[src/rtl/rr_mux_arbiter.sv]
// Round-robin arbiter steering an N:1 word mux into a registered valid/ready output stage.
// One word per cycle under continuous demand; gnt is combinational and marks consumption.
module rr_mux_arbiter #(
  parameter  int unsigned N  = 4,
  parameter  int unsigned W  = 4,
  localparam int unsigned SW = $clog2(N)
) (
  input  logic           clk,
  input  logic           rst_n,
  input  logic [N-1:0]   req,
  input  logic [N*W-1:0] in_data,
  output logic [N-1:0]   gnt,
  output logic           out_valid,
  output logic [W-1:0]   out_data,
  output logic [SW-1:0]  out_src,
  input  logic           out_ready
);

  typedef enum logic {IDLE = 1'b0, BUSY = 1'b1} state_t;

  state_t        r_state;
  state_t        w_state_nxt;
  logic [W-1:0]  r_data;
  logic [SW-1:0] r_src;
  logic [SW-1:0] r_last;

  logic          w_any;
  logic [SW-1:0] w_winner;
  logic          w_load;
  logic          w_take;
  logic [W-1:0]  w_word;
  logic [W-1:0]  w_slot [N];

  for (genvar g = 0; g < N; g++) begin : g_slot
    assign w_slot[g] = in_data[g*W +: W];
  end

  assign w_word = w_slot[w_winner];

  // Cyclic scan starting just after the last winner.
  always_comb begin
    w_any    = 1'b0;
    w_winner = '0;
    for (int unsigned k = 1; k <= N; k++) begin
      int unsigned idx;
      idx = (32'(r_last) + k) % N;
      if (!w_any && req[SW'(idx)]) begin
        w_any    = 1'b1;
        w_winner = SW'(idx);
      end
    end
  end

  // Next-state and grant: a word is taken only when the stage is empty or emptying.
  always_comb begin
    w_state_nxt = r_state;
    gnt         = '0;
    w_load      = (r_state == IDLE) || out_ready;
    w_take      = rst_n && w_load && w_any;
    if (w_take) begin
      gnt[w_winner] = 1'b1;
    end
    case (r_state)
      IDLE:    if (w_any) w_state_nxt = BUSY;
      BUSY:    if (out_ready && !w_any) w_state_nxt = IDLE;
      default: w_state_nxt = IDLE;
    endcase
  end

  always_ff @(posedge clk) begin
    if (!rst_n) begin
      r_state <= IDLE;
      r_data  <= '0;
      r_src   <= '0;
      r_last  <= SW'(N - 1);
    end else begin
      r_state <= w_state_nxt;
      if (w_take) begin
        r_data <= w_word;
        r_src  <= w_winner;
        r_last <= w_winner;
      end
    end
  end

  assign out_valid = (r_state == BUSY);
  assign out_data  = r_data;
  assign out_src   = r_src;

endmodule

[config.mk]
export PLATFORM = ihp-sg13g2
export DESIGN_NAME = rr_mux_arbiter
export DESIGN_NICKNAME = d
export VERILOG_FILES = /design/src/rtl/rr_mux_arbiter.sv
export SDC_FILE = /design/constraint.sdc
export NUM_CORES = 1
export LEC_CHECK = 0
export ABC_AREA = 0
export BUFFER_PORTS_ARGS = -buffer_cell sg13g2_buf_2
export CAP_MARGIN = 20
export CELL_PAD_IN_SITES_DETAIL_PLACEMENT = 1
export CELL_PAD_IN_SITES_GLOBAL_PLACEMENT = 1
export CORE_AREA = 22 22 85 88
export DETAILED_ROUTE_END_ITERATION = 16
export DIE_AREA = 0 0 107 110
export GPL_ROUTABILITY_DRIVEN = 0
export PLACE_DENSITY = 0.73
export SLEW_MARGIN = 25
export SYNTH_ARGS = -nofsm -noshare
export SYNTH_HDL_FRONTEND = slang
export SYNTH_SLANG_ARGS = --single-unit
[constraint.sdc]
create_clock -name clk -period 1.4 [get_ports clk]
set_input_delay 0.28 -clock clk [delete_from_list [all_inputs] [get_ports clk]]
set_output_delay 0.28 -clock clk [all_outputs]
set_load 0.03 [all_outputs]
; ---- Word-level counts from Yosys, hierarchy flattened
; Index checks and enable logic that the tools add are counted.
[totals]
reg_bits = 9
output_inout_bits = 11
wordCells = 54
[classes]
add_sub_neg = 4
n_lt_le_gt_ge = 7
mux = 25
bitwise = 2
reduce_logical = 12
[op_table]
columns = cell, n
row1 = $lt 2x3->1 const B, 5
row2 = $mux 4, 3
row3 = $mux 1, 11
row4 = $bmux 1 s2, 4
row5 = $bmux 4 s2, 1
row6 = $mux 2, 4
row7 = $logic_and 1x1->1, 7
row8 = $add 2x1->2 const B, 2
row9 = $add 2x2->2 const B, 2
row10 = $logic_not 1->1, 4
row11 = $ge 3x3->1 const B, 1
row12 = $not 2->3, 1
row13 = $demux 1 s2, 1
row14 = $ge 2x1->1 const B, 1
row15 = $pmux 1 s2, 1
row16 = $logic_or 1x1->1, 1
row17 = $not 1->1, 1

; ---- Depth between registers and ports, before layout
; Gate-level depths: netlist of the first run.
[logic_depth]
depth_word = 18
ltp_mapped = 6
ltp_nobuf = 5

; ---- Worst setup path after synthesis of the first run
; Ideal clock, no wire load.
[synth_timing]
path_kind = input to output
start = input port req[1]
end = output port gnt[3]
t_arrival_ns = 1.026
required_ns = 1.120
setup_slack_ns = 0.094
path_stages = 6
n_path_buf = 1
cell_sequence = nor2b_1 -> a21oi_1 -> o21ai_1 -> buf_4 -> inv_1 -> nor3_1
[synth_between]
elab_chain_cells = 17
elab_cells_between_ends = 29
[synth_lines]
columns = item, line
row1 = start: declaration, 10  ; input logic [N-1:0] req,
row2 = $bmux 1 s2, 47  ; if (!w_any && req[SW'(idx)]) begin
row3 = $mux 1 (implied by the code), 47
row4 = $mux 1, 47
row5 = $logic_not 1->1, 47
row6 = $logic_and 1x1->1, 47
row7 = $mux 1, 47
row8 = $logic_not 1->1, 47
row9 = $logic_and 1x1->1, 47
row10 = $mux 1, 47
row11 = $logic_not 1->1, 47
row12 = $logic_and 1x1->1, 47
row13 = $mux 2, 47
row14 = $lt 2x3->1 (implied by the code) / $ge 2x1->1 (equally long branches), 61  ; gnt[w_winner] = 1'b1;
row15 = $logic_and 1x1->1 (implied by the code), 61
row16 = $mux 1 (implied by the code), 61
row17 = $demux 1 s2, 61
row18 = $mux 4 (*), 60  ; if (w_take) begin
row19 = end: declaration, 12  ; output logic [N-1:0] gnt,
; Every way passes the cells marked *; elsewhere a longest branch is shown, timed or not. The select of a mux whose other input is x is not followed.

; ---- Final worst setup path of the first run
[layout_timing]
start = register r_last[1]
end = output port gnt[2]
[layout_between]
elab_chain_cells = 18
elab_cells_between_ends = 33
[layout_lines]
columns = item, line
row1 = start: declaration, 25  ; logic [SW-1:0] r_last;
row2 = start signal: assignment, 75  ; r_last <= SW'(N - 1);
row3 = start signal: assignment, 81  ; r_last <= w_winner;
row4 = $add 2x1->2, 46  ; idx = (32'(r_last) + k) % N;
row5 = $bmux 1 s2, 47
row6 = $mux 1 (implied by the code), 47
row7 = $mux 1, 47
row8 = $logic_not 1->1, 47
row9 = $logic_and 1x1->1, 47
row10 = $mux 1, 47
row11 = $logic_not 1->1, 47
row12 = [... 2 more ...], --
row13 = $logic_not 1->1, 47
row14 = $logic_and 1x1->1, 47
row15 = $mux 2, 47
row16 = $lt 2x3->1 (implied by the code) / $ge 2x1->1 (equally long branches), 61
row17 = $logic_and 1x1->1 (implied by the code), 61
row18 = $mux 1 (implied by the code), 61
row19 = $demux 1 s2, 61
row20 = $mux 4 (*), 60
; Marked as above.

==> results of run 1 <==
-- layout make-up --
class / instances / area share [%]
Multi-Input combinational cell: 45 / 35.86
Timing Repair Buffer: 47 / 28.39
Sequential cell: 9 / 27.60
Tie cell: 9 / 4.072
Clock inverter: 1 / 0.3394
Inverter: 5 / 2.036
Clock buffer: 3 / 1.697
-- through the flow --
| step | setup slack [ns] | total power (W) | setup TNS (ns) |
|---|---|---|---|
| global route | -0.08146 | 0.0007962 | -0.2096 |
| finish | -0.007922 | 0.0007615 | -0.007922 |
| global placement | 0.05325 | 0.0006205 | 0 |
| CTS | 0.0002558 | 0.0007398 | 0 |
| detailed placement | 0.03884 | 0.0006260 | 0 |
| floorplan | 0.09360 | 0.0005462 | 0 |
-- flip-flops by register name, summed over array words and instances (netlist names) --
name,cells
out_data,4
out_src,2
r_last,2
out_valid,1
-- cell usage after synthesis (2+ instances only) --
cell      n
buf_4     2
nand2_1   3
and3_1    4
inv_1     5
nor2_1    7
o21ai_1   4
nor3_1    2
and2_1    4
nand2b_1  3
dfrbpq_1  9
a21oi_1   4
a21o_1    4
mux4_1    4
-- logic make-up (layout without fill, tap and decap cells) --
logic type,after synthesis,after routing,share of synthesized area (%)
multiplexers,5,5,15.96
AND/OR/NAND/NOR,27,27,23.43
AO/OA/AOI/OAI,13,13,12.56
flip-flops,9,9,41.26
other,1,9,0.6791
buffers and inverters,8,56,6.112
-- report_power, final --
part           switching, W  internal (W)  total, W
combinational      0.000125      0.000135  0.000259
sequential        0.0000120      0.000384  0.000396
clock             0.0000608     0.0000449  0.000106
-- how the worst min path moves through the flow --
stage,start,end,slack [ns],depth (start not counted)
after floorplan,r_last[0]$_SDFFE_PN1P_,r_last[0]$_SDFFE_PN1P_,0.30,2
after global placement,out_valid$_SDFF_PN0_,out_valid$_SDFF_PN0_,0.30,2
after detailed placement,out_valid$_SDFF_PN0_,out_valid$_SDFF_PN0_,0.31,2
after CTS,out_ready,out_valid$_SDFF_PN0_,0.32,3
after global routing,out_ready,out_valid$_SDFF_PN0_,0.33,3
final,out_ready,out_valid$_SDFF_PN0_,0.32,3
-- layer usage --
metal | vias up | global-route usage [%]
Metal5 | - | 0
Metal1 | 334 | -
Metal3 | 10 | 5.892
Metal4 | 0 | 0
Metal2 | 287 | 9.150
-- worst min-delay path, stage by stage --
cell and delay (ns):
buf_2 0.05, nand2b_1 0.07, a21oi_1 0.06
-- what timing repair did --
action,CTS,global route
pin swaps,0,4
setup buffers,3,5
endpoints found under the hold margin,0,0
gates resized for setup,1,13
setup endpoints to repair,2,4
==> results.txt, run 1 <==
# diodes: 0
Util after Layout: 39.69%
Initial Util: 26.45%
RSZ-0062 raised after global routing: true
PwrDens: 474.8 nW/um2
Syn Area/Cell: 16.96 um2
Critical path depth: 7
Clk sinks: 9
Initial antenna violation count: 0
H-tree depth: 1
Setup slack after layout: -0.007922 ns
Per-cell routed wire length: 26.72 um
Mapped cell area: 1069 um2
Cell total after placement: 107
Worst-Skew Late Latency: 0.16 ns
Reg2reg setup slack: 0.11 ns
Drc violations: 0
Initial DRC count: 19
Most common cell after layout, fill and taps aside: buf_2
First-pass GRT wire length: 4.572 mm
Synth cell types: 21
PortBufs: 33
Crit Path Max Fanout: 4
Drt pass-1 iters: 4
# Max-Cap Violations: 0
Failing checks: negative setup slack
Hold buffers post-CTS: 0
Final setup fails: 1
FF+latch area: 442.7 um2
CP bufs+invs: 4
Worst path required time: 1.12 ns
Post-route ant nets: 0
Area contributors post-synth: dfrbpq_1 (41%), mux4_1 (14%), nor2_1 (4.8%)
Lkg Pwr: 149.7 nW
Worst setup startpoint: r_last[1]$_SDFFE_PN1P_
Clk root buf: buf_2
Post-route minimum period: 1.408 ns
Nets: 143
# fillers: 300
Area of the multi-input gates: 575.2 um2
CP Capture Type: primary output
Max clock buf depth: 2
Routed wl Metal3: 1.411 mm
CTS Buf Count: 3
Worst Setup EP: gnt[2]
WL Metal2: 1.740 mm
Main synth FF type: dfrbpq_1
Reg2Reg Depth: 8
Vias: 631
Largest net degree at the start of global routing: 9
Vias in the first global route: 666
CP top delay family: buffers and inverters
Row count: 17
Slowest CP cell: dfrbpq_2
DPL Wire Length: 2.541 mm
Synth area leader: dfrbpq_1
Hold Path Class: in2reg
Crit path DAT: 1.13 ns
CP Cell Sequence: buf_1, buf_1, a21oi_1, or3_1, buf_1, nor3_2, buf_8
Hold_ws: 0.3233 ns
Part of the cycle the worst path needs: 100.6%
Sequential fraction of the synthesis area: 41.26%
Reg2Reg Launch Point: r_last[1]$_SDFFE_PN1P_
Crit path kind: reg2out
Cell area after placement: 1448 um2
Commonest cells after routing, fill and taps aside: buf_2 (35), buf_1 (11), tiehi (9)
Worst r2r dst: out_data[1]$_SDFFE_PN0P_
Worst-Margin Slew: 0.1911 ns
CP max stage delay: 0.22 ns
Final WL: 3.180 mm
Share of layout cells above drive strength 1: 37.82%
Die height: 110 um
Startpoint types: register
I/O pin total: 34
Worst Clk Skew: 0.008577 ns
VDD IR max: 0.002727 V
CTS tree: done
Global Route Usage Sum: 3.675%
Pins over their fanout limit: 0
Core Footprint: 4041 um2
Grt total ovfl: 0
Final hold violations: 0
Count of non-filler cells in the finished layout: 119
Top layer in use: Metal4
Tapcells: 0
DR vias/cell: 5.303
Status: finished, violations left
Die width: 107 um
Fmax: 710.3 MHz
Metal4 wire length: 28 um
Area Overhead vs Synth: 50.08%
YS warnings: 1
Normalized max-slew margin: 92.38%
Crit path top cell by count: buf_1
Synthesized flop and latch total: 9
Count of pins over their slew limit: 0
Post-synth top area share: 41.26%
Cell count after synthesis: 63
Final instance area: 1604 um2
Die area: 11770 um2
CTS clock-pin slew for the worst setup and hold paths: 0.06 ns
Power figures use the tool's default switching activity.
==> run 2, diff against run 1 <==
--- a/config.mk
+++ b/config.mk
@@ -5,16 +5,16 @@
 export SDC_FILE = /design/constraint.sdc
 export NUM_CORES = 1
 export LEC_CHECK = 0
-export ABC_AREA = 0
+export ABC_AREA = 1
 export BUFFER_PORTS_ARGS = -buffer_cell sg13g2_buf_2
 export CAP_MARGIN = 20
 export CELL_PAD_IN_SITES_DETAIL_PLACEMENT = 1
 export CELL_PAD_IN_SITES_GLOBAL_PLACEMENT = 1
-export CORE_AREA = 22 22 85 88
+export CORE_MARGIN = 22
+export CORE_UTILIZATION = 38
 export DETAILED_ROUTE_END_ITERATION = 16
-export DIE_AREA = 0 0 107 110
 export GPL_ROUTABILITY_DRIVEN = 0
-export PLACE_DENSITY = 0.73
+export PLACE_DENSITY = 0.89
 export SLEW_MARGIN = 25
 export SYNTH_ARGS = -nofsm -noshare
 export SYNTH_HDL_FRONTEND = slang
==> results.txt, run 2 <==
Reg2Reg Depth: 15
Global Route Usage Sum: 5.457%
Max reg flops: 4
Most common cell after layout, fill and taps aside: buf_2
Row count: 16
Worst path required time: 1.12 ns
Commonest cells after routing, fill and taps aside: buf_2 (36), nand2_2 (24), nand2_1 (20)
Initial DRC count: 84
Syn Area/Cell: 12.61 um2
Lkg Pwr: 93.83 nW
Final setup fails: 8
First-pass GRT wire length: 7.207 mm
Startpoint types: register
Count of pins over their slew limit: 0
Drc violations: 0
Status: finished, violations left
DPL Wire Length: 3.711 mm
Final WL: 4.575 mm
Worst min-delay path endpoint: out_src[0]$_SDFFE_PN0P_
CTS clock-pin slew for the worst setup and hold paths: 0.07 ns
Initial antenna violation count: 0
Routed wl Metal3: 1.854 mm
Area of the multi-input gates: 999.7 um2
Cells on Worst Hold Path: 2
FF+latch area: 442.7 um2
Die height: 108.7 um
Cell count after synthesis: 126
Util after Layout: 56.58%
Worst-Margin Slew: 0.1894 ns
PortBufs: 33
Grt total ovfl: 0
Die width: 108.7 um
Post-route ant nets: 0
Synth area leader: dfrbpq_1
Hold_ws: 0.3090 ns
Die area: 11810 um2
Worst setup startpoint: r_last[0]$_SDFFE_PN1P_
Crit path kind: reg2out
Worst r2r dst: out_data[0]$_SDFFE_PN0P_
Largest net degree at the start of global routing: 9
Crit Path Max Fanout: 5
Post-route minimum period: 1.584 ns
Hold buffers post-CTS: 0
Share of layout cells above drive strength 1: 47.15%
Part of the cycle the worst path needs: 113.1%
Failing checks: negative setup slack
WL Metal2: 2.610 mm
Initial Util: 40.86%
Fmax: 631.3 MHz
Reg2reg setup slack: -0.11 ns
Clk sinks: 9
Worst Clk Skew: 0.01573 ns
Per-cell routed wire length: 23.70 um
Clk root buf: buf_2
VDD IR max: 0.01113 V
Drt pass-1 iters: 4
RSZ-0062 raised after global routing: true
Area contributors post-synth: dfrbpq_1 (28%), nand2_2 (14%), nand2_1 (11%)
Synth cell count leaders: nand2_1 (24), nand2_2 (20), nand3_1 (15)
Synthesized flop and latch total: 9
Mapped cell area: 1589 um2
Worst-Skew Late Latency: 0.17 ns
DR vias/cell: 5.166
CP Capture Type: primary output
Core Footprint: 3890 um2
Main synth FF type: dfrbpq_1
Pins over their fanout limit: 0
PwrDens: 903.2 nW/um2
# diodes: 0
CTS Buf Count: 3
Area Overhead vs Synth: 38.47%
Synth cell types: 21
Crit path DAT: 1.30 ns
Vias: 997
Hold_sp: out_src[0]$_SDFFE_PN0P_
H-tree depth: 1
# fillers: 320
Post-synth top area share: 27.74%
CTS tree: done
Final hold violations: 0
Reg2Reg Launch Point: r_last[0]$_SDFFE_PN1P_
Top-count cell post-synth: nand2_1
Tapcells: 0
Sequential fraction of the synthesis area: 27.74%
Vias in the first global route: 1057
Hold Path Class: reg2reg
YS warnings: 1
Max clock buf depth: 2
# Max-Cap Violations: 0
Metal4 wire length: 110 um
Setup slack after layout: -0.1840 ns
I/O pin total: 34
Nets: 217
Normalized max-slew margin: 92.45%
==> run 2: changes by cell type after synthesis, sizes merged, moves of 4 or more <==
| cell | change |
|---|---|
| nand2 | +41 |
| mux4 | -4 |
| nor2b | +5 |
| and2 | -4 |
| inv | +8 |
| a21o | -4 |
| and3 | -4 |
| nand3 | +15 |
| nor3 | +4 |
| nor2 | +6 |
==> run 2: logic make-up (layout without fill, tap and decap cells) <==
| family | after synthesis | count (layout) | share of synthesized area [%] |
|---|---|---|---|
| DFF | 9 | 9 | 27.74 |
| xor gates and xnor gates | 2 | 2 | 1.826 |
| and+or+nand+nor | 87 | 87 | 52.40 |
| AOI/OAI and AO/OA | 11 | 11 | 6.621 |
| buffers and inverters | 16 | 75 | 10.96 |
| other | 1 | 9 | 0.4566 |
==> run 2: metal layers <==
| layer | share of wire [%] | track usage [%] | vias up |
|---|---|---|---|
| Metal1 | - | - | 535 |
| Metal2 | 57 | 14.62 | 441 |
| Metal3 | 41 | 8.057 | 21 |
| Metal4 | 2.4 | 0 | 0 |
| Metal5 | 0 | 0 | - |
==> run 2: metrics by stage <==
step                area [um2]  setup slack (ns)  power [W]  instances  setup TNS (ns)
floorplan                 1655           0.01721   0.001341        134               0
global placement          2043          -0.02384   0.001646        185        -0.03041
detailed placement        2043          -0.08455   0.001718        185         -0.3827
CTS                       2172           -0.1784   0.001939        190         -0.7810
global route              2201           -0.3397   0.002160        193          -2.401
finish                    2201           -0.1840   0.001988        193         -0.9493
==> run 2: layout make-up <==
class | instances | share of cell area (%)
multi-input combinational | 100 | 45.42
timing repair buffer | 58 | 26.63
sequential | 9 | 20.12
inverter | 13 | 3.380
tie | 9 | 2.968
clock buffer | 3 | 1.237
clock inverter | 1 | 0.2473
==> run 2: worst max path at each step <==
stage / endpoint / slack, ns / cells after the start
floorplan: gnt[2] / 0.02 / 9
global placement: gnt[1] / -0.02 / 12
detailed placement: gnt[1] / -0.08 / 12
CTS: gnt[0] / -0.18 / 9
global route: gnt[1] / -0.34 / 10
finish: gnt[1] / -0.18 / 11
==> run 2: timing repair <==
item | 4_1_cts | 5_1_grt
gates cloned | 0 | 0
endpoints found under the setup margin | 8 | 10
resized for setup | 16 | 2
pin swaps | 5 | 2
hold endpoints to repair | 0 | 0
setup buffers | 3 | 4
==> run 2: report_power, final <==
part           total, W  internal, W  switching [W]
clock          0.000106    0.0000449      0.0000609
sequential     0.000486     0.000442      0.0000439
combinational   0.00140     0.000579       0.000816
==> run 2: worst max-delay path, cell delays in order, from the launching register on <==
cell,delay (ns)
dfrbpq_2,0.24
inv_2,0.06
nand2_1,0.05
nand2_2,0.06
buf_1,0.08
nand2_2,0.05
nand2_2,0.06
nand2_1,0.05
nand3_1,0.18
buf_1,0.13
nor2_2,0.08
buf_8,0.09
==> run 3, diff against run 2 <==
--- a/config.mk
+++ b/config.mk
@@ -14,6 +14,7 @@
 export CORE_UTILIZATION = 38
 export DETAILED_ROUTE_END_ITERATION = 16
 export GPL_ROUTABILITY_DRIVEN = 0
+export GPL_TIMING_DRIVEN = 0
 export PLACE_DENSITY = 0.89
 export SLEW_MARGIN = 25
 export SYNTH_ARGS = -nofsm -noshare
==> results.txt, run 3 (synthesized netlist as in run 2, its figures left out) <==
Grt total ovfl: 0
Worst path required time: 1.12 ns
Crit path kind: reg2out
Most common cell after layout, fill and taps aside: buf_2
Final instance area: 2609 um2
Total power: 0.002599 W
Final hold violations: 0
CTS clock-pin slew for the worst setup and hold paths: 0.07 ns
Worst-Margin Slew: 0.2229 ns
CTS tree: done
Drt pass-1 iters: 4
RSZ-0062 raised after global routing: true
Hold_ws: 0.3102 ns
PwrDens: 996.3 nW/um2
Hold Path Class: reg2reg
Grt Metal4 use: 0%
Clk sinks: 9
Setup slack after layout: -0.4639 ns
Metal3 Resource Use GR: 9.340%
I/O pin total: 34
Count of pins over their slew limit: 0
# diodes: 0
Crit Path Max Fanout: 8
Worst-Skew Late Latency: 0.17 ns
Startpoint types: register
Largest net degree at the start of global routing: 9
PortBufs: 33
Area Overhead vs Synth: 64.16%
VDD IR max: 0.01021 V
CP Capture Type: primary output
CTS Buf Count: 3
DR vias/cell: 5.727
Pins over their fanout limit: 0
Failing checks: negative setup slack
Row count: 16
Lkg Pwr: 76.31 nW
Fin Setup TNS: -3.541 ns
Worst Clk Skew: 0.006512 ns
H-tree depth: 1
Tapcells: 0
Commonest cells after routing, fill and taps aside: buf_2 (38), nand2_2 (32), buf_1 (32)
# fillers: 288
Drc violations: 0
Max clock buf depth: 2
Normalized max-slew margin: 91.11%
Core Footprint: 3890 um2
Most Used Layer, Global Route: Metal2
Global Route Usage Sum: 6.830%
Per-cell routed wire length: 28.54 um
Cell area after placement: 1990 um2
Initial DRC count: 71
Fmax: 536.5 MHz
Die height: 108.7 um
Vias in the first global route: 1202
Clk root buf: buf_2
Vias: 1237
Final setup fails: 11
Part of the cycle the worst path needs: 133.1%
# Max-Cap Violations: 0
Final WL: 6.165 mm
Initial Util: 40.86%
Status: finished, violations left
Die area: 11810 um2
Max reg flops: 4
First-pass GRT wire length: 8.949 mm
Share of layout cells above drive strength 1: 51.39%
Post-route minimum period: 1.864 ns
Initial antenna violation count: 0
Crit path DAT: 1.58 ns
Die width: 108.7 um
Post-route ant nets: 0
Nets: 240
Metal2 track demand over resource: 19.30%
DPL Wire Length: 3.554 mm
[run 3: cell count changes in the layout (fill, tap and decap cells not counted)]
| cell | change |
|---|---|
| buf_4 | +1 |
| nand2_1 | -8 |
| buf_16 | +4 |
| buf_1 | +14 |
| nand2_2 | +8 |
| buf_8 | +2 |
| a21oi_2 | +2 |
| inv_1 | -1 |
| buf_2 | +2 |
| a21oi_1 | -2 |
| inv_4 | +1 |
[run 3: where the power goes]
group | internal (W) | switching [W]
Sequential | 0.000442 | 0.0000459
Combinational | 0.000969 | 0.00103
Clock | 0.0000451 | 0.0000701
[run 3: worst max-delay path: stages, from the launching register on]
cell and delay [ns]:
dfrbpq_2 0.23, buf_16 0.08, buf_16 0.07, nand2_2 0.03, nand2_2 0.07, nor2_2 0.12
buf_1 0.10, nand4_1 0.19, nand3_1 0.10, buf_4 0.12, nand2_2 0.10, nor2_2 0.10
buf_8 0.10
[run 3: per-layer routing]
metal	wire length [um]	part of all wire, %	up-vias
Metal1	-	-	577
Metal4	361	5.9	0
Metal3	2433	39	60
Metal5	0	0	-
Metal2	3371	55	600
[run 3: what timing repair did]
action                     4_1_cts  5_1_grt
hold buffers                     0        0
setup buffers                   67       19
pin swaps                       11       16
setup endpoints to repair       12       12
resized for setup               30       26
[run 3: final timing paths]
kind,startpoint,to,slack (ns),cells after the start
setup / recovery,r_last[0]$_SDFFE_PN1P_,gnt[2],-0.46,12
hold / removal,out_src[1]$_SDFFE_PN0P_,out_src[1]$_SDFFE_PN0P_,0.31,2
setup reg to reg,r_last[0]$_SDFFE_PN1P_,out_valid$_SDFF_PN0_,-0.34,18
hold reg to reg,out_src[1]$_SDFFE_PN0P_,out_src[1]$_SDFFE_PN0P_,0.31,2
[run 3: cell type report]
class | count | area (um2) | share of cell area (%)
plain buffers | 3 | 105.2 | 4.033
clock buffers | 3 | 27.22 | 1.043
clock inverters | 1 | 5.443 | 0.2086
inverters | 13 | 79.83 | 3.060
multi-input cells | 100 | 1040 | 39.85
flip-flops and latches | 9 | 442.7 | 16.97
tie cells | 9 | 65.32 | 2.503
repair buffers | 78 | 843.7 | 32.34
[run 3: stage by stage]
step | instances | util [%] | setup WS [ns]
2_1_floorplan | 134 | - | 0.01721
3_3_place_gp | 167 | 50.23 | -0.1832
3_5_place_dp | 172 | 51.17 | -0.5082
4_1_cts | 213 | 62.97 | -0.2532
5_1_grt | 216 | 67.07 | -0.5369
6_report | 216 | 67.07 | -0.4639
